This design was run with a modified .lib file in place of the original IHP SG13G2 PDK's. Gate delays, capacitances and power were changed (see the excerpt below), so these are not the results of the original IHP SG13G2. The PDK's .lef, .gds and wire RC files are unchanged.

==> config.mk <==
export PLATFORM = ihp-sg13g2
export DESIGN_NAME = move_controller
export DESIGN_NICKNAME = d
export VERILOG_FILES = /design/src/rtl/chess_pkg.sv /design/src/rtl/board_regfile.sv /design/src/rtl/move_controller.sv
export SDC_FILE = /design/constraint.sdc
export NUM_CORES = 1
export LEC_CHECK = 0
export ABC_AREA = 1
export ABC_CLOCK_PERIOD_IN_PS = 2500
export BUFFER_PORTS_ARGS = -buffer_cell sg13g2_buf_2
export CORE_AREA = 20 20 341 280
export CTS_CLUSTER_DIAMETER = 100
export DETAILED_ROUTE_END_ITERATION = 16
export DIE_AREA = 0 0 361 300
export LIB_FILES = /design/modified/sg13g2_stdcell_typ_1p20V_25C.lib
export PLACE_DENSITY_LB_ADDON = 0.2
export SYNTH_ARGS = -nofsm -noshare
export SYNTH_HDL_FRONTEND = slang
export SYNTH_SLANG_ARGS = --single-unit
==> constraint.sdc <==
create_clock -name clk -period 2.5 [get_ports clk]
set_clock_uncertainty 0.1 [all_clocks]
set_input_delay 0.125 -clock clk [delete_from_list [all_inputs] [get_ports clk]]
set_output_delay 0.125 -clock clk [all_outputs]
set_load 0.05 [all_outputs]
==> src/rtl/chess_pkg.sv <==
`default_nettype none
// ==========================================================================
// chess_pkg : board encoding, square type, start position and FSM states
// Rev 1.0
// ==========================================================================
package chess_pkg;

  typedef logic [4:0] piece_t;

  localparam int OCC_BIT   = 0;
  localparam int COLOR_BIT = 1;

  localparam logic WHITE = 1'b0;
  localparam logic BLACK = 1'b1;

  localparam logic [2:0] TYPE_NONE   = 3'b000;
  localparam logic [2:0] TYPE_PAWN   = 3'b001;
  localparam logic [2:0] TYPE_KNIGHT = 3'b010;
  localparam logic [2:0] TYPE_BISHOP = 3'b011;
  localparam logic [2:0] TYPE_ROOK   = 3'b100;
  localparam logic [2:0] TYPE_QUEEN  = 3'b101;
  localparam logic [2:0] TYPE_KING   = 3'b110;

  typedef struct packed {
    logic [2:0] row;
    logic [2:0] col;
  } sq_t;

  // Element index is {row,col}; the literal runs from square 63 down to square 0.
  localparam logic [63:0][4:0] START_POS = {
    5'b10001, 5'b01001, 5'b01101, 5'b11001, 5'b10101, 5'b01101, 5'b01001, 5'b10001,
    {8{5'b00101}},
    {32{5'b00000}},
    {8{5'b00111}},
    5'b10011, 5'b01011, 5'b01111, 5'b11011, 5'b10111, 5'b01111, 5'b01011, 5'b10011
  };

  typedef enum logic [1:0] {
    ST_SRC    = 2'd0,
    ST_DST    = 2'd1,
    ST_CHECK  = 2'd2,
    ST_COMMIT = 2'd3
  } state_t;

  function automatic logic promotes(input piece_t p, input logic [2:0] dst_row);
    return p[OCC_BIT] && (p[4:2] == TYPE_PAWN) &&
           (((p[COLOR_BIT] == WHITE) && (dst_row == 3'd0)) ||
            ((p[COLOR_BIT] == BLACK) && (dst_row == 3'd7)));
  endfunction

  function automatic piece_t as_queen(input piece_t p);
    return {TYPE_QUEEN, p[COLOR_BIT], 1'b1};
  endfunction

endpackage
`default_nettype wire

==> src/rtl/board_regfile.sv <==
`default_nettype none
// ==========================================================================
// board_regfile : 64 x 5-bit board store, two async reads, one move write
// Rev 1.0
// ==========================================================================
module board_regfile
  import chess_pkg::*;
(
  input  logic       clk,
  input  logic       reset,
  input  logic [5:0] vga_addr,
  output piece_t     vga_piece,
  input  logic [5:0] fsm_addr,
  output piece_t     fsm_piece,
  input  logic       wr_en,
  input  logic [5:0] wr_src,
  input  logic [5:0] wr_dst,
  input  piece_t     wr_data
);

  logic [63:0][4:0] board_q;
  logic [63:0][4:0] board_d;

  // Destination written after the source clear so it wins if they ever alias.
  always_comb begin
    board_d = board_q;
    if (wr_en) begin
      board_d[wr_src] = 5'b00000;
      board_d[wr_dst] = wr_data;
    end
  end

  always_ff @(posedge clk) begin
    if (reset) begin
      board_q <= START_POS;
    end else begin
      board_q <= board_d;
    end
  end

  assign vga_piece = board_q[vga_addr];
  assign fsm_piece = board_q[fsm_addr];

endmodule
`default_nettype wire

==> src/rtl/move_controller.sv <==
`default_nettype none
// ==========================================================================
// move_controller : select/check/commit sequencer owning the chess board
// Rev 1.0
// ==========================================================================
module move_controller
  import chess_pkg::*;
#(
  parameter int CHK_TIMEOUT = 16,
  parameter bit PROMOTE_EN  = 1'b1
) (
  input  logic       clk,
  input  logic       reset,
  input  logic [2:0] cursor_row,
  input  logic [2:0] cursor_col,
  input  logic       select,
  input  logic       cancel,
  output logic       chk_req,
  output logic [5:0] chk_src,
  output logic [5:0] chk_dst,
  input  logic       chk_ack,
  input  logic       chk_legal,
  input  logic [2:0] rd_row,
  input  logic [2:0] rd_col,
  output logic [4:0] rd_piece,
  output logic       turn,
  output logic       sel_valid,
  output logic [5:0] sel_src,
  output logic       move_done,
  output logic       move_reject,
  output logic [4:0] captured
);

  localparam int                CNT_W    = $clog2(CHK_TIMEOUT + 1);
  localparam logic [CNT_W-1:0]  CNT_LAST = CNT_W'(CHK_TIMEOUT - 1);

  state_t            state_q, state_d;
  logic              turn_q, turn_d;
  logic              sel_valid_q, sel_valid_d;
  sq_t               sel_src_q, sel_src_d;
  piece_t            src_piece_q, src_piece_d;
  sq_t               dst_q, dst_d;
  logic              chk_req_q, chk_req_d;
  logic [CNT_W-1:0]  cnt_q, cnt_d;
  logic              move_done_q, move_done_d;
  logic              move_reject_q, move_reject_d;
  piece_t            captured_q, captured_d;

  sq_t    cur_sq;
  sq_t    fsm_addr;
  piece_t fsm_piece;
  piece_t vga_piece;
  piece_t wr_data;
  logic   wr_en;
  logic   own_piece;

  assign cur_sq    = {cursor_row, cursor_col};
  // During COMMIT the FSM port looks at the destination to capture what was there.
  assign fsm_addr  = (state_q == ST_COMMIT) ? dst_q : cur_sq;
  assign own_piece = fsm_piece[OCC_BIT] && (fsm_piece[COLOR_BIT] == turn_q);
  assign wr_data   = (PROMOTE_EN && promotes(src_piece_q, dst_q.row)) ?
                     as_queen(src_piece_q) : src_piece_q;

  board_regfile u_board (
    .clk       (clk),
    .reset     (reset),
    .vga_addr  ({rd_row, rd_col}),
    .vga_piece (vga_piece),
    .fsm_addr  (fsm_addr),
    .fsm_piece (fsm_piece),
    .wr_en     (wr_en),
    .wr_src    (sel_src_q),
    .wr_dst    (dst_q),
    .wr_data   (wr_data)
  );

  always_comb begin
    state_d       = state_q;
    turn_d        = turn_q;
    sel_valid_d   = sel_valid_q;
    sel_src_d     = sel_src_q;
    src_piece_d   = src_piece_q;
    dst_d         = dst_q;
    chk_req_d     = chk_req_q;
    cnt_d         = cnt_q;
    move_done_d   = 1'b0;
    move_reject_d = 1'b0;
    captured_d    = captured_q;
    wr_en         = 1'b0;

    case (state_q)
      ST_SRC: begin
        if (select && !cancel) begin
          if (own_piece) begin
            sel_src_d   = cur_sq;
            src_piece_d = fsm_piece;
            sel_valid_d = 1'b1;
            state_d     = ST_DST;
          end else begin
            move_reject_d = 1'b1;
          end
        end
      end

      ST_DST: begin
        if (cancel) begin
          sel_valid_d = 1'b0;
          state_d     = ST_SRC;
        end else if (select) begin
          if (cur_sq == sel_src_q) begin
            sel_valid_d = 1'b0;
            state_d     = ST_SRC;
          end else if (own_piece) begin
            sel_src_d   = cur_sq;
            src_piece_d = fsm_piece;
          end else begin
            dst_d     = cur_sq;
            chk_req_d = 1'b1;
            cnt_d     = '0;
            state_d   = ST_CHECK;
          end
        end
      end

      ST_CHECK: begin
        if (cancel) begin
          chk_req_d   = 1'b0;
          cnt_d       = '0;
          sel_valid_d = 1'b0;
          state_d     = ST_SRC;
        end else if (chk_ack) begin
          chk_req_d = 1'b0;
          cnt_d     = '0;
          if (chk_legal) begin
            state_d = ST_COMMIT;
          end else begin
            move_reject_d = 1'b1;
            state_d       = ST_DST;
          end
        end else if (cnt_q == CNT_LAST) begin
          chk_req_d     = 1'b0;
          cnt_d         = '0;
          move_reject_d = 1'b1;
          state_d       = ST_DST;
        end else begin
          cnt_d = cnt_q + CNT_W'(1);
        end
      end

      ST_COMMIT: begin
        wr_en       = 1'b1;
        captured_d  = fsm_piece;
        turn_d      = ~turn_q;
        move_done_d = 1'b1;
        sel_valid_d = 1'b0;
        state_d     = ST_SRC;
      end

      default: begin
        state_d = ST_SRC;
      end
    endcase
  end

  always_ff @(posedge clk) begin
    if (reset) begin
      state_q       <= ST_SRC;
      turn_q        <= 1'b0;
      sel_valid_q   <= 1'b0;
      sel_src_q     <= '0;
      src_piece_q   <= '0;
      dst_q         <= '0;
      chk_req_q     <= 1'b0;
      cnt_q         <= '0;
      move_done_q   <= 1'b0;
      move_reject_q <= 1'b0;
      captured_q    <= '0;
    end else begin
      state_q       <= state_d;
      turn_q        <= turn_d;
      sel_valid_q   <= sel_valid_d;
      sel_src_q     <= sel_src_d;
      src_piece_q   <= src_piece_d;
      dst_q         <= dst_d;
      chk_req_q     <= chk_req_d;
      cnt_q         <= cnt_d;
      move_done_q   <= move_done_d;
      move_reject_q <= move_reject_d;
      captured_q    <= captured_d;
    end
  end

  assign chk_req     = chk_req_q;
  assign chk_src     = sel_src_q;
  assign chk_dst     = dst_q;
  assign rd_piece    = vga_piece;
  assign turn        = turn_q;
  assign sel_valid   = sel_valid_q;
  assign sel_src     = sel_src_q;
  assign move_done   = move_done_q;
  assign move_reject = move_reject_q;
  assign captured    = captured_q;

endmodule
`default_nettype wire

==> ihp-sg13g2_excerpts/config.mk <==
# Excerpt of ihp-sg13g2/config.mk
# The design's config.mk overrides what is set with ?=.
export DONT_USE_CELLS += \
sg13g2_lgcp_1 \
sg13g2_sighold \
sg13g2_slgcp_1 \
sg13g2_dfrbp_2
export IO_PLACER_V ?= Metal2
export IO_PLACER_H ?= Metal3
export MIN_ROUTING_LAYER    ?= Metal2
export MAX_ROUTING_LAYER    ?= Metal5
==> ihp-sg13g2_excerpts/tech.lef <==
# Excerpt of ihp-sg13g2/lef/sg13g2_tech.lef
LAYER Metal2
  TYPE ROUTING ;
  DIRECTION VERTICAL ;
  PITCH 0.48 ;
  WIDTH 0.20 ;
END Metal2
LAYER Metal3
  TYPE ROUTING ;
  DIRECTION HORIZONTAL ;
  PITCH 0.42 ;
  WIDTH 0.20 ;
END Metal3
LAYER Metal4
  TYPE ROUTING ;
  DIRECTION VERTICAL ;
  PITCH 0.48 ;
  WIDTH 0.20 ;
END Metal4
LAYER Metal5
  TYPE ROUTING ;
  DIRECTION HORIZONTAL ;
  PITCH 0.42 ;
  WIDTH 0.20 ;
END Metal5
# Excerpt of ihp-sg13g2/lef/sg13g2_stdcell.lef
SITE CoreSite
  CLASS CORE ;
  SIZE 0.48 BY 3.78 ;
END CoreSite
==> ihp-sg13g2_excerpts/setRC.tcl <==
# Excerpt of ihp-sg13g2/setRC.tcl
# Resistance in kohm and capacitance in pF, per um of wire. Final timing uses extracted values instead.
set_layer_rc -layer Metal2 -resistance 2.53519E-03 -capacitance 1.69121E-04
set_layer_rc -layer Metal3 -resistance 1.54329E-03 -capacitance 1.82832E-04
set_layer_rc -layer Metal4 -resistance 6.31424E-04 -capacitance 1.66454E-04
set_layer_rc -layer Metal5 -resistance 6.84051E-04 -capacitance 8.57431E-05
set_wire_rc -signal -resistance 2.07259E-03 -capacitance 1.73072E-04
set_wire_rc -clock -resistance 2.48603E-03 -capacitance 1.44812E-04
==> ihp-sg13g2_excerpts/modified/cells.lib <==
/* modified .lib (not the original values) */
/* Excerpt of the modified library that the flow read. It holds, for a selection of cell families,
   the type with the most instances after synthesis of run 1. Some cells of the worst setup path
   after layout of run 1 are included. Some of that path's arcs have their delay table, with only
   the index points near the path's slews and loads. Of an arc's conditions, only those that set its
   delay on the path are kept. Further tables are examples, with their first few index points only.
   Everything else is left out. */
/* /design/modified/sg13g2_stdcell_typ_1p20V_25C.lib (modified) */
library (sg13g2_stdcell_typ_1p20V_25C) {
  delay_model : table_lookup;
  capacitive_load_unit (1,pf);
  leakage_power_unit : "1pW";
  time_unit : "1ns";
  voltage_unit : "1V";
  input_threshold_pct_fall : 50;
  input_threshold_pct_rise : 50;
  nom_voltage : 1.2;
  output_threshold_pct_fall : 50;
  output_threshold_pct_rise : 50;
  slew_lower_threshold_pct_fall : 20;
  slew_lower_threshold_pct_rise : 20;
  slew_upper_threshold_pct_fall : 80;
  slew_upper_threshold_pct_rise : 80;
  power_lut_template (POWER_7x7ds1) {
    variable_1 : input_transition_time;
    variable_2 : total_output_net_capacitance;
  }
  lu_table_template (TIMING_DELAY_7x7ds1) {
    variable_1 : input_net_transition;
    variable_2 : total_output_net_capacitance;
  }
  power_lut_template (passive_POWER_7x1ds1) {
    variable_1 : input_transition_time;
  }
  cell (sg13g2_a21oi_1) {
    area : 9.072;
    cell_leakage_power : 46.9356;
    pin (Y) {
      direction : "output";
      function : "!((A1*A2)+B1)";
      internal_power () {
        related_pin : "B1";
        rise_power (POWER_7x7ds1) {
          index_1 ("0.0186, 0.0966");
          index_2 ("0.001, 0.0234");
          values ( \
            "0.00213864, 0.00256534", \
            "0.00208195, 0.00232801" \
          );
        }
      }
    }
    pin (A1) {
      direction : "input";
      capacitance : 0.0029235;
    }
    pin (A2) {
      direction : "input";
      capacitance : 0.00295801;
    }
    pin (B1) {
      direction : "input";
      capacitance : 0.00279194;
    }
  }
  cell (sg13g2_a21oi_2) {
    area : 14.5152;
    pin (Y) {
      direction : "output";
      function : "!((A1*A2)+B1)";
      timing () {
        related_pin : "B1";
        timing_sense : negative_unate;
        timing_type : combinational;
        when : "(A1 * !A2)";
        cell_fall (TIMING_DELAY_7x7ds1) {
          index_1 ("0.0186, 0.0966");
          index_2 ("0.001, 0.0468, 0.078");
          values ( \
            "0.0160325, 0.0591278, 0.0868152", \
            "0.0315699, 0.0959904, 0.126094" \
          );
        }
      }
    }
    pin (A1) {
      direction : "input";
      capacitance : 0.00563865;
    }
    pin (A2) {
      direction : "input";
      capacitance : 0.00589787;
    }
    pin (B1) {
      direction : "input";
      capacitance : 0.00547091;
    }
  }
  cell (sg13g2_and3_1) {
    area : 12.7008;
    cell_leakage_power : 60.1314;
    pin (X) {
      direction : "output";
      function : "(A*B*C)";
      timing () {
        related_pin : "A";
        timing_sense : positive_unate;
        timing_type : combinational;
        cell_rise (TIMING_DELAY_7x7ds1) {
          index_1 ("0.0186, 0.0966, 0.174");
          index_2 ("0.001, 0.0234, 0.039");
          values ( \
            "0.101587, 0.187024, 0.236702", \
            "0.137521, 0.223534, 0.273538", \
            "0.163679, 0.251427, 0.301456" \
          );
        }
      }
    }
    pin (A) {
      direction : "input";
      capacitance : 0.00174965;
    }
    pin (B) {
      direction : "input";
      capacitance : 0.00173494;
    }
    pin (C) {
      direction : "input";
      capacitance : 0.00174051;
    }
  }
  cell (sg13g2_buf_1) {
    area : 7.2576;
    cell_leakage_power : 48.5395;
    pin (X) {
      direction : "output";
      function : "A";
    }
    pin (A) {
      direction : "input";
      capacitance : 0.00230866;
    }
  }
  cell (sg13g2_buf_8) {
    area : 23.5872;
    pin (X) {
      direction : "output";
      function : "A";
      timing () {
        related_pin : "A";
        timing_sense : positive_unate;
        timing_type : combinational;
        cell_rise (TIMING_DELAY_7x7ds1) {
          index_1 ("0.174, 0.3294");
          index_2 ("0.001, 0.1872");
          values ( \
            "0.150211, 0.246705", \
            "0.195382, 0.297544" \
          );
        }
      }
    }
    pin (A) {
      direction : "input";
      capacitance : 0.0087371;
    }
  }
  cell (sg13g2_dfrbpq_1) {
    area : 48.9888;
    cell_leakage_power : 321.625;
    pin (Q) {
      direction : "output";
      function : "IQ";
    }
    pin (CLK) {
      direction : "input";
      capacitance : 0.00196647;
      internal_power () {
        rise_power (passive_POWER_7x1ds1) {
          index_1 ("0.0186, 0.0966");
          values ( \
            "0.0198842, 0.0191889" \
          );
        }
      }
    }
    pin (D) {
      direction : "input";
      capacitance : 0.00100793;
    }
    pin (RESET_B) {
      direction : "input";
      capacitance : 0.00361153;
    }
    ff (IQ,IQN) {
      clear : "RESET_B'";
      clocked_on : "CLK";
      next_state : "D";
    }
  }
  cell (sg13g2_dfrbpq_2) {
    area : 50.8032;
    pin (Q) {
      direction : "output";
      function : "IQ";
      timing () {
        related_pin : "CLK";
        timing_sense : non_unate;
        timing_type : rising_edge;
        cell_fall (TIMING_DELAY_7x7ds1) {
          index_1 ("0.0186, 0.0966, 0.174");
          index_2 ("0.001, 0.0468");
          values ( \
            "0.228511, 0.313962", \
            "0.279991, 0.365343", \
            "0.314673, 0.400018" \
          );
        }
      }
    }
    pin (CLK) {
      direction : "input";
      capacitance : 0.00197313;
    }
    pin (D) {
      direction : "input";
      capacitance : 0.00101053;
    }
    pin (RESET_B) {
      direction : "input";
      capacitance : 0.00364281;
    }
    ff (IQ,IQN) {
      clear : "RESET_B'";
      clocked_on : "CLK";
      next_state : "D";
    }
  }
  cell (sg13g2_inv_1) {
    area : 5.4432;
    cell_leakage_power : 40.9521;
    pin (Y) {
      direction : "output";
      function : "!(A)";
      timing () {
        related_pin : "A";
        timing_sense : negative_unate;
        timing_type : combinational;
        cell_rise (TIMING_DELAY_7x7ds1) {
          index_1 ("0.0186, 0.0966, 0.174");
          index_2 ("0.001, 0.0234, 0.039");
          values ( \
            "0.0203591, 0.0840479, 0.126856", \
            "0.0394351, 0.126105, 0.170619", \
            "0.0489647, 0.15942, 0.209125" \
          );
        }
      }
    }
    pin (A) {
      direction : "input";
      capacitance : 0.00235131;
    }
  }
  cell (sg13g2_mux2_1) {
    area : 18.144;
    cell_leakage_power : 145.34;
    pin (X) {
      direction : "output";
      function : "(!S*A0)+(S*A1)";
      timing () {
        related_pin : "A0";
        timing_sense : positive_unate;
        timing_type : combinational;
        cell_rise (TIMING_DELAY_7x7ds1) {
          index_1 ("0.0186, 0.0966");
          index_2 ("0.001, 0.0234, 0.039");
          values ( \
            "0.0614324, 0.116346, 0.150862", \
            "0.0890472, 0.144219, 0.178811" \
          );
        }
      }
    }
    pin (A0) {
      direction : "input";
      capacitance : 0.00258591;
    }
    pin (A1) {
      direction : "input";
      capacitance : 0.00268269;
    }
    pin (S) {
      direction : "input";
      capacitance : 0.00469679;
    }
  }
  cell (sg13g2_nand2_1) {
    area : 7.2576;
    cell_leakage_power : 49.5598;
    pin (Y) {
      direction : "output";
      function : "!(A*B)";
      timing () {
        related_pin : "B";
        timing_sense : negative_unate;
        timing_type : combinational;
        cell_fall (TIMING_DELAY_7x7ds1) {
          index_1 ("0.0966, 0.174, 0.3294");
          index_2 ("0.001, 0.0234");
          values ( \
            "0.0525311, 0.145253", \
            "0.0650947, 0.172796", \
            "0.0812531, 0.217876" \
          );
        }
      }
    }
    pin (A) {
      direction : "input";
      capacitance : 0.00251076;
    }
    pin (B) {
      direction : "input";
      capacitance : 0.00259096;
    }
  }
  cell (sg13g2_nand2_2) {
    area : 10.8864;
    pin (Y) {
      direction : "output";
      function : "!(A*B)";
      timing () {
        related_pin : "A";
        timing_sense : negative_unate;
        timing_type : combinational;
        cell_fall (TIMING_DELAY_7x7ds1) {
          index_1 ("0.0186, 0.0966");
          index_2 ("0.001, 0.0468, 0.078");
          values ( \
            "0.0244279, 0.113069, 0.171587", \
            "0.0428245, 0.149499, 0.208728" \
          );
        }
      }
    }
    pin (A) {
      direction : "input";
      capacitance : 0.00486471;
    }
    pin (B) {
      direction : "input";
      capacitance : 0.00497042;
    }
  }
  cell (sg13g2_nor2_1) {
    area : 7.2576;
    cell_leakage_power : 35.6571;
    pin (Y) {
      direction : "output";
      function : "!(A+B)";
      internal_power () {
        related_pin : "B";
        rise_power (POWER_7x7ds1) {
          index_1 ("0.0186, 0.0966, 0.174");
          index_2 ("0.001, 0.0234");
          values ( \
            "0.00283408, 0.00336417", \
            "0.00272824, 0.0030428", \
            "0.00292375, 0.00301473" \
          );
        }
      }
    }
    pin (A) {
      direction : "input";
      capacitance : 0.00282783;
    }
    pin (B) {
      direction : "input";
      capacitance : 0.00271473;
    }
  }
  cell (sg13g2_nor2_2) {
    area : 10.8864;
    pin (Y) {
      direction : "output";
      function : "!(A+B)";
      timing () {
        related_pin : "B";
        timing_sense : negative_unate;
        timing_type : combinational;
        cell_rise (TIMING_DELAY_7x7ds1) {
          index_1 ("0.0186, 0.0966");
          index_2 ("0.001, 0.0234, 0.039, 0.0648, 0.108");
          values ( \
            "0.0239169, 0.0764742, 0.111631, 0.169216, 0.26533", \
            "0.0397204, 0.102596, 0.138542, 0.196531, 0.292917" \
          );
        }
      }
    }
    pin (A) {
      direction : "input";
      capacitance : 0.00539709;
    }
    pin (B) {
      direction : "input";
      capacitance : 0.00521202;
    }
  }
  cell (sg13g2_nor2b_1) {
    area : 9.072;
    pin (Y) {
      direction : "output";
      function : "!(A+!B_N)";
      timing () {
        related_pin : "A";
        timing_sense : negative_unate;
        timing_type : combinational;
        cell_rise (TIMING_DELAY_7x7ds1) {
          index_1 ("0.0186, 0.0966, 0.174");
          index_2 ("0.001, 0.0234");
          values ( \
            "0.0271979, 0.129428", \
            "0.0448557, 0.156587", \
            "0.0543746, 0.182338" \
          );
        }
      }
    }
    pin (A) {
      direction : "input";
      capacitance : 0.00271884;
    }
    pin (B_N) {
      direction : "input";
      capacitance : 0.00210731;
    }
  }
  cell (sg13g2_o21ai_1) {
    area : 9.072;
    cell_leakage_power : 67.1192;
    pin (Y) {
      direction : "output";
      function : "!((A1+A2)*B1)";
      timing () {
        related_pin : "A1";
        timing_sense : negative_unate;
        timing_type : combinational;
        cell_rise (TIMING_DELAY_7x7ds1) {
          index_1 ("0.0186, 0.0966, 0.174");
          index_2 ("0.001, 0.0234");
          values ( \
            "0.0554784, 0.18561", \
            "0.0791391, 0.212507", \
            "0.0945237, 0.235525" \
          );
        }
      }
    }
    pin (A1) {
      direction : "input";
      capacitance : 0.00289953;
    }
    pin (A2) {
      direction : "input";
      capacitance : 0.00287292;
    }
    pin (B1) {
      direction : "input";
      capacitance : 0.00276028;
    }
  }
  cell (sg13g2_tiehi) {
    area : 7.2576;
    cell_leakage_power : 43.5496;
    pin (L_HI) {
      direction : "output";
      function : "1";
    }
  }
  cell (sg13g2_xor2_1) {
    area : 14.5152;
    cell_leakage_power : 114.587;
    pin (X) {
      direction : "output";
      function : "(A^B)";
      timing () {
        related_pin : "A";
        timing_sense : non_unate;
        timing_type : combinational;
        cell_rise (TIMING_DELAY_7x7ds1) {
          index_1 ("0.0186, 0.0966");
          index_2 ("0.001, 0.0234");
          values ( \
            "0.0505045, 0.163974", \
            "0.0751121, 0.19244" \
          );
        }
      }
    }
    pin (A) {
      direction : "input";
      capacitance : 0.00574527;
    }
    pin (B) {
      direction : "input";
      capacitance : 0.00513561;
    }
  }
}
(results with the modified .lib)
# Yosys cells after proc, flatten, opt, wreduce, memory -nomap -nowiden
# Index checks and enable logic that the tools add are counted.
# word_totals
regBits,354
wordCells,195
input_bits,18
out_inout_bits,33
# classes
eq_ne,19
n_mux,65
n_addsub,1
n_reduce_logical,20
n_lt_le_gt_ge,6
n_bitwise,7
# ops
cell,n
$and 320x320->320,1
$bwmux 320,1
$not 320->320,1
$mux 5,17
$bmux 5 s6,2
$demux 5 s6,2
$mux 6,6
$lt 6x7->1 const B,4
$reduce_and 5->1,5
$mux 1,20
$mux 2,10
$pmux 5 s2,2
$ne 2x2->1 const B,7
$ge 6x1->1 const B,2
$pmux 6 s2,1
$logic_and 1x1->1,8
$ne 4x4->1 const B,2
$pmux 2 s4,1
$eq 6x6->1,1
$ne 3x3->1 const B,2
$reduce_and 6->1,1
$add 5x1->5 const B,1
$eq 5x4->1 const B,1
$not 1->1,5
12 further kinds,15

# Logic depth before layout (Yosys ltp)
# Gate-level depths: netlist of run 1.
# logic_depth
depth_word,11
ltp_mapped,26
mapped_depth_nobuf,22

# By module
# A second synthesis of run 1 with hierarchy kept.
# unflattened
hier_cells,3239
area_unflattened_um2,44405.1
# by_module_without_submodules
module,seq_area_each_um2,instances,cells_per_inst,area_per_inst_um2
board_regfile,15676.4,1,3011,41012.3
move_controller,1665.6,1,228,3392.8

# Worst setup path before layout of run 1
# Ideal clock, no wire load.
# synth_timing
path_kind,reg-to-reg
startpoint,register dst_q (netlist bit chk_dst[2])
endpoint,register src_piece_q[1]
slack_ns,0.389
synth_period_minus_slack_ns,2.111
t_arrival_ns,1.850
setup_ns,0.162
required_ns,2.238
path_stages_with_launch,20
path_buffers,5
cell_sequence,dfrbpq_1 > buf_2 > nor2b_2 > nor2_2 > buf_8 > buf_16 > buf_16 > o21ai_1 > nand3_1 > nand3_1 > nand3_1 > nand2_2 > nor2b_2 > nor2_2 > nor3_2 > nand2_2 > buf_8 > nor2_1 > a21oi_2 > nor2_2
# synth_via
elab_chain_len,10
word_cells_on_any_way,11
classes_between,eq/ne (1); mux (9); reduce/logical (1)
# synth_lines
element,line_no,source
start: declaration,move_controller.sv:42,"sq_t dst_q, dst_d;"
start signal: assignment,move_controller.sv:184,dst_q <= dst_d;
$mux 6 *,move_controller.sv:59,assign fsm_addr = (state_q == ST_COMMIT) ? dst_q : cur_sq;
$bmux 5 s6 *,board_regfile.sv:42,assign fsm_piece = board_q[fsm_addr];
$mux 5 (not written as such) *,board_regfile.sv:42,
$eq 1x1->1,move_controller.sv:60,assign own_piece = fsm_piece[OCC_BIT] && (fsm_piece[COLOR_BIT] == turn_q);
$logic_and 1x1->1,move_controller.sv:60,
$mux 5 *,"move_controller.sv:94, move_controller.sv:113",
$mux 5,move_controller.sv:110,if (cur_sq == sel_src_q) begin
$mux 5,move_controller.sv:109,end else if (select) begin
$mux 5,move_controller.sv:106,if (cancel) begin
$pmux 5 s2 *,move_controller.sv:91,case (state_q)
end signal: assignment,move_controller.sv:183,src_piece_q <= src_piece_d;
end: declaration,move_controller.sv:41,"piece_t src_piece_q, src_piece_d;"
# Every way passes the cells marked *; elsewhere a longest branch is shown, timed or not. The select of a mux whose other input is x is not followed.
# A chain may end at the register's enable or synchronous reset.

# Worst setup path after layout of run 1
# layout_timing
startpoint,register state_q[0]
endpoint,register src_piece_q[1]
# layout_via
elab_chain_len,11
word_cells_on_any_way,20
classes_between,eq/ne (7); mux (9); reduce/logical (4)
# layout_lines
element,line_no,source
start: declaration,move_controller.sv:37,"state_t state_q, state_d;"
start signal: assignment,move_controller.sv:179,state_q <= state_d;
$eq 2x2->1,move_controller.sv:59,
$mux 6,move_controller.sv:59,
$bmux 5 s6,board_regfile.sv:42,
$mux 5 (not written as such),board_regfile.sv:42,
$eq 1x1->1,move_controller.sv:60,
$logic_and 1x1->1,move_controller.sv:60,
$mux 5,"move_controller.sv:94, move_controller.sv:113",
$mux 5,move_controller.sv:110,
$mux 5,move_controller.sv:109,
$mux 5,move_controller.sv:106,
$pmux 5 s2,move_controller.sv:91,
# Parallel ways exist; a longest one is shown, timed or not. The select of a mux whose other input is x is not followed.

# The excerpt's cells in the synthesized netlist of run 1
# synth_cells_by_type
lib_cell,n,total_area_um2
nor2_1,500,3628.8
a21oi_1,436,3955.4
dfrbpq_1,354,17342.0
nand2_1,314,2278.9
o21ai_1,291,2640.0
inv_1,218,1186.6
buf_1,216,1567.6
buf_8,24,566.1
nor2b_1,20,181.4
nor2_2,15,163.3
mux2_1,6,108.9
xor2_1,5,72.6
nand2_2,5,54.4
a21oi_2,3,43.5
and3_1,3,38.1
tiehi,1,7.3
other types (16),672,7078.5
total,3083,40913.4

# Cell delays on the worst setup path of the routed design of run 1
# Extracted parasitics: loads include the wires, and delays are computed at the effective capacitance, not at the whole load.
# layout_launch
path_kind,reg-to-reg
launch_clock_arrival_ns,0.3791
# layout_path_arcs
lib_cell,pins,edge_in_out,input_wire_delay_ns,in_slew_ns,fanout,load_pF,arc_delay_ns,out_arrival_ns
dfrbpq_2,CLK to Q,rise to fall,0.0000,0.0331,8,0.0369,0.3049,0.6840
nand2_2,B to Y,fall to rise,0.0002,0.0946,7,0.0330,0.0940,0.7783
nor2_2,B to Y,rise to fall,0.0001,0.0785,2,0.0115,0.0420,0.8204
nor2_2,B to Y,fall to rise,0.0001,0.0450,6,0.0789,0.2072,1.0277
buf_8,A to X,rise to rise,0.0034,0.2581,6,0.0490,0.1996,1.2307
buf_2,A to X,rise to rise,0.0005,0.0584,8,0.0634,0.2142,1.4454
nand2_1,B to Y,rise to fall,0.0015,0.1721,1,0.0031,0.0747,1.5216
nor2b_1,A to Y,fall to rise,0.0000,0.0419,1,0.0201,0.1220,1.6436
nor2b_1,A to Y,rise to fall,0.0006,0.1392,1,0.0034,0.0455,1.6896
nand2_1,A to Y,fall to rise,0.0000,0.0304,1,0.0041,0.0310,1.7207
nand2_1,A to Y,rise to fall,0.0000,0.0283,1,0.0046,0.0428,1.7635
nor2b_1,A to Y,fall to rise,0.0000,0.0600,1,0.0041,0.0514,1.8150
nor2b_1,A to Y,rise to fall,0.0000,0.0450,1,0.0061,0.0330,1.8479
nand2_2,A to Y,fall to rise,0.0001,0.0272,2,0.0080,0.0290,1.8770
nor2b_2,B_N to Y,rise to rise,0.0001,0.0368,3,0.0279,0.1282,2.0052
nor2_2,B to Y,rise to fall,0.0010,0.0997,2,0.0152,0.0539,2.0601
nor3_2,A to Y,fall to rise,0.0002,0.0526,2,0.0103,0.0942,2.1545
nand2_2,A to Y,rise to fall,0.0001,0.0812,3,0.0244,0.0917,2.2463
buf_8,A to X,fall to fall,0.0003,0.0795,8,0.0447,0.1364,2.3830
nor2_1,B to Y,fall to rise,0.0005,0.0417,1,0.0077,0.0639,2.4474
a21oi_2,B1 to Y,rise to fall,0.0001,0.0632,1,0.0068,0.0319,2.4794
nor2_2,B to Y,fall to rise,0.0001,0.0404,1,0.0058,0.0401,2.5196
# layout_path_end
t_arrival_ns,2.5197
required_ns,2.6160
slack_ns,0.0963

(results with the modified .lib)
==> results of run 1 <==
==> synth_stat cells <==
cell	number
sg13g2_nor2_1	500
sg13g2_nor2b_1	20
sg13g2_mux2_1	6
sg13g2_a221oi_1	15
sg13g2_a21oi_2	3
sg13g2_xnor2_1	2
sg13g2_nand2b_1	32
sg13g2_nand3_1	106
sg13g2_nor3_1	163
sg13g2_inv_1	218
sg13g2_nor3_2	1
sg13g2_inv_4	1
sg13g2_buf_16	7
sg13g2_nor2_2	15
sg13g2_a22oi_1	274
sg13g2_nand2_2	5
sg13g2_buf_8	24
sg13g2_nand2_1	314
sg13g2_a21oi_1	436
sg13g2_tiehi	1
sg13g2_buf_4	13
sg13g2_a21o_1	10
sg13g2_xor2_1	5
sg13g2_and3_1	3
sg13g2_nand3b_1	9
sg13g2_buf_1	216
sg13g2_nor4_1	1
sg13g2_o21ai_1	291
sg13g2_buf_2	31
sg13g2_dfrbpq_1	354
sg13g2_inv_2	5
sg13g2_nor2b_2	2
==> registers in the layout (all words and copies together) (netlist names) <==
signal / count
cnt_q: 5
move_done: 1
captured: 5
src_piece_q: 5
chk_req: 1
move_reject: 1
sel_valid: 1
turn: 1
chk_src: 6
u_board.board_q: 320
chk_dst: 6
state_q: 2
==> stage by stage <==
| step | hold slack, ns | cells | utilization (%) |
|---|---|---|---|
| 3_5_place_dp | 0.232 | 3634 | 54.6 |
| 4_1_cts | 0.245 | 3706 | 58.0 |
| 2_1_floorplan | 0.137 | 3436 | - |
| 5_1_grt | 0.262 | 3713 | 58.1 |
| 6_report | 0.239 | 3713 | 58.1 |
| 3_3_place_gp | 0.226 | 3634 | 54.6 |
==> cells by family (layout without fill, tap and decap cells) <==
family / after synthesis / after routing / synth area share (%)
other: 1 / 354 / 0.0177
buffers and inverters: 515 / 792 / 10.2
and+or+nand+nor: 1171 / 1171 / 22.6
DFF: 354 / 354 / 42.4
AOI/OAI and AO/OA: 1029 / 1029 / 24.3
muxes: 6 / 6 / 0.266
xor gates and xnor gates: 7 / 7 / 0.248
==> layer usage <==
metal,track usage (%),share of wire (%),vias up
Metal4,0.934,8.1,96
Metal3,25.1,48,1467
Metal2,30.7,42,11400
Metal5,0.503,1.5,-
Metal1,-,-,11700
==> power breakdown <==
group          switching [mW]  internal (mW)
Sequential             0.0241           13.5
Combinational           0.833          0.517
Clock                    1.62           5.59
==> layout make-up <==
type | count | area (µm²) | area share [%]
Inverter | 224 | 1230 | 2.58
Tie cell | 354 | 2570 | 5.36
Sequential cell | 354 | 17300 | 36.2
Clock buffer | 59 | 2620 | 5.48
Timing Repair Buffer | 507 | 4670 | 9.76
Clock inverter | 2 | 18.1 | 0.0379
Multi-Input combinational cell | 2213 | 19400 | 40.6
==> final timing paths <==
check,end,slack (ns),cells after the start
worst max-delay path,src_piece_q[1],0.1,21
worst min-delay path,cnt_q[4],0.24,2
worst max register to register,src_piece_q[1],0.1,21
worst min register to register,cnt_q[4],0.24,2
==> critical path: stages, from the launching register on <==
cell,delay [ns]
sg13g2_dfrbpq_2,0.30
sg13g2_nand2_2,0.09
sg13g2_nor2_2,0.04
sg13g2_nor2_2,0.21
sg13g2_buf_8,0.20
sg13g2_buf_2,0.21
sg13g2_nand2_1,0.07
sg13g2_nor2b_1,0.12
sg13g2_nor2b_1,0.05
sg13g2_nand2_1,0.03
sg13g2_nand2_1,0.04
sg13g2_nor2b_1,0.05
sg13g2_nor2b_1,0.03
sg13g2_nand2_2,0.03
sg13g2_nor2b_2,0.13
sg13g2_nor2_2,0.05
sg13g2_nor3_2,0.09
sg13g2_nand2_2,0.09
sg13g2_buf_8,0.14
sg13g2_nor2_1,0.06
sg13g2_a21oi_2,0.03
sg13g2_nor2_2,0.04
==> what timing repair did <==
action | CTS | global route
gates resized for setup | 0 | 11
endpoints found under the setup margin | 0 | 39
endpoints found under the hold margin | 22 | 0
setup buffers | 0 | 7
hold buffers | 11 | 0
==> results.md, run 1 <==
Worst setup path:
- The startpoint identified for the worst register-to-register timing path is state_q[0].
- The critical path launch point type is a register.
- The critical path startpoint is state_q[0].
- The highest net fanout along the worst path is 8.
- The critical path arrival is roughly 2.5 ns.
- The required time of the critical path is 2.62 ns.
- By startpoint and endpoint, the worst setup path is classified as reg2reg.
- STA classifies the critical path endpoint as a register.

Finish:
- The layout filler cell count is 4693.
- Leaving out fill and tap cells, the most frequent cell in the layout is sg13g2_nor2_1.
- Of the cells placed in the final design, the portion with a size suffix greater than 1 is 7.16%.
- Summing all non-filler instances in the final layout gives an area of 47900 µm².
- The library cells used most frequently in the layout, excluding fill and tap cells, are sg13g2_nor2_1, sg13g2_a21oi_1, sg13g2_tiehi.
- The number of antenna diodes is 0.
- After the last flow step, the layout net total stands at 3727.
- From synthesis to final layout, the design area changed by 17.0%.

Pwr:
- For this design the ratio of total power to cell area is about 460 nW/µm².
- The peak ir drop on the vdd network is around 0.011 V.
- After layout, the design draws a total of 22.1 mW.
- The total leakage power is 1640 nW.

STA:
- The transition at the pin with the smallest max-transition slack is 0.677 ns.
- The final count of pins violating max slew is 0.
- Setup violations remaining at the end of the flow were counted as 0.
- For the finished layout, the period the worst path requires is about 2.4 ns.
- The remaining max-slew budget at the tightest pin is 73.0%.
- The final hold violation count is 0.
- The post-route worst setup slack is 0.0963 ns.
- The timing-limited maximum frequency is 0.416 GHz.
- Setup total negative slack on the finished layout was measured at 0 ns.
- The max-fanout violation count came to 0.
- The final period utilization is between 90% and 100%.

Drt:
- The Metal3 wire length is 58700 µm.
- The violation count after the first detailed-routing iteration is 2043.
- Across all layers, the routed design uses approximately 25000 vias.
- For this block, wires on Metal2 add up to 51400 µm.
- Dividing the detail-routed wire length by the instance count gives 32.8 µm.
- The wire length on Metal4 is 9880 µm.
- The final wirelength is 122000 µm.
- After detailed routing, the number of remaining DRC violations is 0.
- The detailed-router iteration count before antenna repair is 5.
- The detail route stage leaves a number of antenna-violating nets equal to 0.
- In the routed layout, each cell is associated on average with a via count of ~6.7.

Yosys:
- Synthesis handed over a netlist of 3083 instances.
- The average cell area after synthesis is ~13 µm².
- The cell type contributing the most total cell area after synthesis is sg13g2_dfrbpq_1.
- Sorting the synthesized cells by area gives the leading types as sg13g2_dfrbpq_1, sg13g2_a21oi_1, sg13g2_nor2_1.
- The cell area after synthesis is 40900 µm².
- The fraction of post-synthesis cell area in the top cell type by area is 42.4%.
- The unique cell type count in the Yosys netlist is 32.
- The number of register bits inferred by synthesis is 354.
- The sequential element share of the synthesized area is 42.4%.
- The synthesis warning total is 1.

Clock tree:
- TritonCTS built the clock tree.
- The number of buffers inserted during clock tree synthesis is 55.
- The register clock-pin slew on the reported worst setup and hold paths is 0.03 ns.
- The cell chosen for the clock root is sg13g2_buf_16.
- The number of clock sinks seen by CTS is 354.
- The clock passes through at most 3 buffers.
- The clock latency on the worst-skew pair is 0.39 ns.
- The clock tree synthesis step divided the H-tree into 3 levels.

Floorplanning:
- The floorplan die area is 108000 µm².
- The initial core utilization is 49.7%.
- The count of inserted tapcells is 0.
- The standard-cell row count is 68.
- The die extent in x is about 360 µm.
- During I/O placement, the number of pins put on the boundary was 51.
- The die is roughly 300 µm tall.
- After floorplanning, the core was sized to cover 82400 µm².

Global route:
- The global-route usage over all layers is 14.2%.
- Entering global routing, the biggest net connects 9 pins.
- The initial antenna violation count came to 0.
- The wire length of the first global-routing pass is around 180000 µm.
- The total overflow left after global routing is 0.
- The number of global-route vias before repair was 23400.

Placement:
- The number of buffer cells added on primary ports is 50.
- Summing all placed instances gives a cell area of 45000 µm².
- The estimated wirelength of the detail-placed design is 96200 µm.
- The congestion estimate from routability-driven global placement came to 0.573.
- The minimum setup slack after placement is 0.0520 ns.

Job:
- Across the run, the number of max-cap violations was 0.

Hold path:
- The worst hold path begins at cnt_q[4].
- The worst hold path belongs to the class reg2reg.

Outcome:
- The flow ran to the end, and the final reports show no timing, DRC or antenna violations.
Power figures use the tool's default switching activity.
==> inputs of run 2 (changes only) <==
Settings changed: CAP_MARGIN from default to 20, CTS_BUF_LIST from default to sg13g2_buf_8.
(results with the modified .lib)
==> run 2 against run 1 <==
Clock power down 42%. First-iteration DRC count down 0.98%. Routed wire length fell by 0.50%. Via count increased by 0.28%. Register-to-register slack improved by 0.02 ns. Flip-flop and latch count unchanged. Worst setup slack better by 0.016 ns. Global-route usage fell by 0.058 points. Largest cell class unchanged.
==> results.md, run 2 (synthesis gave the netlist of run 1 again) <==
Floorplanning:
- The initial core utilization is 49.7% (unchanged).
- The die extent in x is 361 µm (unchanged).
- The floorplan die area is 108000 µm² (unchanged).
- The core footprint is 82400 µm² (unchanged).
- The die extent in y is 300 µm (unchanged).
- The boundary pin count was 51 (unchanged).
- The standard-cell row count came to 68 (unchanged).
- The count of inserted tapcells was 0 (unchanged).

Drt:
- The per-cell routed wire length is 32.6 µm (-0.50%).
- The total vias in the final route came to 24800 (+0.28%).
- The violation count after the first detailed-routing iteration is 2023 (-0.98%).
- The detailed-router iteration count before antenna repair is 5 (unchanged).
- The post-route DRC violation count was 0 (unchanged).
- The via density per instance is 6.68 (+0.28%).
- The number of nets still failing antenna checks after routing came to 0 (unchanged).
- The final wirelength came to 121000 µm (-0.50%).

Placement:
- The number of buffer cells added on primary ports is 50 (unchanged).
- The estimated wirelength of the detail-placed design came to 96200 µm (unchanged).
- The final RePlAce weighted congestion is 0.573 (unchanged).
- The total placed cells including tap cells was 3634 (unchanged).

STA:
- The hold slack is 0.241 ns (+0.00174 ns).
- The transition at the pin with the smallest max-transition slack is 0.737 ns (+0.0594 ns).
- The final sum of negative setup slack is 0 ns (unchanged).
- The final number of setup-violating endpoints is 0 (unchanged).
- The minimum clock period is 2.39 ns (-0.0156 ns).
- The remaining max-slew budget at the tightest pin was 70.6% (-2.4 points).
- The max-fanout violation count came to 0 (unchanged).
- Setup repair after global routing left no endpoint under its margin.
- The final hold violation count is 0 (unchanged).
- The final count of pins violating max slew came to 0 (unchanged).
- The timing-limited maximum frequency is 0.419 GHz (+0.65%).
- The final period utilization came to 95.5% (-0.63 points).

Finish:
- The most flop-heavy register is u_board.board_q.
- The layout filler cell count was 4823 (+2.8%).
- The sequential cell area in the final layout is 17300 µm² (unchanged).
- The number of antenna diodes was 0 (unchanged).
- The post-layout instance count excluding filler cells is 3713 (unchanged).
- The most common cell after layout, fill and taps aside is sg13g2_nor2_1.
- Relative to the synthesized area, the layout overhead comes to 14.0%.
- The final net count is 3727 (unchanged).
- The area used by multi-input combinational logic is 19400 µm² (about the same).
- The number of flip-flops under the largest register name was 320 (unchanged).
- The top cell types in the final layout, fill and taps aside, are sg13g2_nor2_1, sg13g2_a21oi_1, sg13g2_tiehi.
- The fraction of final layout cells with drive strength greater than 1 is 7.24% (+0.081 points).

Worst setup path:
- The sort of element at the end of the critical path is a register.
- The depth of the most critical reg-to-reg path is 19 (-9.5%).
- The highest net fanout along the worst path is 8 (unchanged).
- The critical path arrival came to 2.55 ns (+0.03 ns).
- The setup slack of the worst register-to-register path is 0.11 ns (+0.02 ns).
- The required time of the critical path is 2.66 ns (+0.04 ns).
- The reg-to-reg critical path endpoint is src_piece_q[1].
- The critical path launch point type is a register.
- The startpoint-to-endpoint class of the critical path is reg2reg.
- In this run the critical register-to-register path is launched from state_q[0].

Hold path:
- The count of cells along the worst hold path was 2 (unchanged).
- The worst min-delay path endpoint is cnt_q[4].
- The class of the tightest hold or removal check is reg2reg.
- In this run the most critical hold path is launched from cnt_q[4].

Pwr:
- The overall power after layout is 19.0 mW (-14%).
- The total power divided by cell area is 407 nW/µm² (-12%).
- The total leakage power came to 1670 nW (+2.2%).
- The peak ir drop on the vdd network is 0.0107 V (-1.6%).

Global route:
- The global-route usage over all layers came to 14.1% (-0.058 points).
- The total global routing overflow came to 0 (unchanged).
- The number of global-route vias before repair is 23400 (-0.11%).
- The wire length of the first global-routing pass is 175000 µm (-0.33%).
- The pin count of the biggest net entering global routing is 9 (unchanged).
- The initial antenna violation count is 0 (unchanged).

Clock tree:
- The clock latency on the worst-skew pair was 0.45 ns (+0.06 ns).
- The maximum level of the CTS H-tree came to 3 (unchanged).
- The clock tree buffer depth came to 3 (unchanged).
- The cell chosen for the clock root is sg13g2_buf_8.
- The number of clock sinks seen by CTS was 354 (unchanged).
- The number of buffers inserted during clock tree synthesis is 55 (unchanged).
- TritonCTS built the clock tree.
- The register clock-pin slew on the reported worst setup and hold paths was 0.04 ns (about the same).

Outcome:
- The flow ran to the end, and the final reports show no timing, DRC or antenna violations.

Job:
- The number of max-capacitance violations reported is 0 (unchanged).
==> run 2: area by class of cell <==
class	instances	share of cell area (%)
inverter	224	2.64
multi-input combinational	2213	41.7
clock inverter	3	0.0544
timing repair buffer	507	10.0
clock buffer	58	2.93
tie	354	5.51
sequential	354	37.2
==> run 2: metrics by stage <==
stage	utilization, %	cell area (µm²)	setup WS [ns]
finish	56.6	46700	0.112
CTS	56.5	46500	0.0167
global route	56.6	46700	0.00120
global placement	54.6	45000	0.0797
floorplan	-	43500	0.389
detailed placement	54.6	45000	0.0520
==> run 2: worst max-delay path by stage <==
stage / end / slack (ns) / from / cells after the start
after global placement: chk_src[0] / 0.08 / state_q[0] / 19
after CTS: src_piece_q[1] / 0.02 / state_q[0] / 20
after global routing: src_piece_q[1] / 0.001 / state_q[0] / 20
final: src_piece_q[1] / 0.11 / state_q[0] / 19
after floorplan: src_piece_q[1] / 0.39 / chk_dst[2] / 19
after detailed placement: src_piece_q[1] / 0.05 / state_q[0] / 20
==> run 2: worst max-delay path, cell delays in order, from the launching register on <==
cell and delay (ns):
sg13g2_dfrbpq_2 0.31, sg13g2_nand2_2 0.09, sg13g2_nor2_1 0.04, sg13g2_nor2_2 0.19
sg13g2_buf_8 0.20, sg13g2_buf_1 0.17, sg13g2_a21oi_1 0.05, sg13g2_o21ai_1 0.05
sg13g2_nand3_1 0.10, sg13g2_nand3_1 0.10, sg13g2_nand3_1 0.11, sg13g2_nand2_2 0.05
sg13g2_nor2b_2 0.13, sg13g2_nor2_2 0.05, sg13g2_nor3_2 0.10, sg13g2_nand2_2 0.10
sg13g2_buf_8 0.14, sg13g2_nor2_1 0.07, sg13g2_a21oi_2 0.03, sg13g2_nor2_2 0.04
==> run 2: repair_timing <==
action	CTS	global route
hold buffers	11	0
gates resized for setup	0	14
setup endpoints to repair	0	46
setup buffers	0	7
endpoints found under the hold margin	23	0
==> run 2: power breakdown <==
group          switching, mW  internal (mW)
sequential            0.0242           13.5
clock                   1.33           2.84
combinational          0.834          0.518
total                   2.19           16.8
==> run 2: routing by layer <==
layer | wire length [µm] | GRT usage (%)
Metal2 | 51100 | 30.6
Metal3 | 59200 | 25.3
Metal4 | 9590 | 0.756
Metal5 | 1390 | 0.360
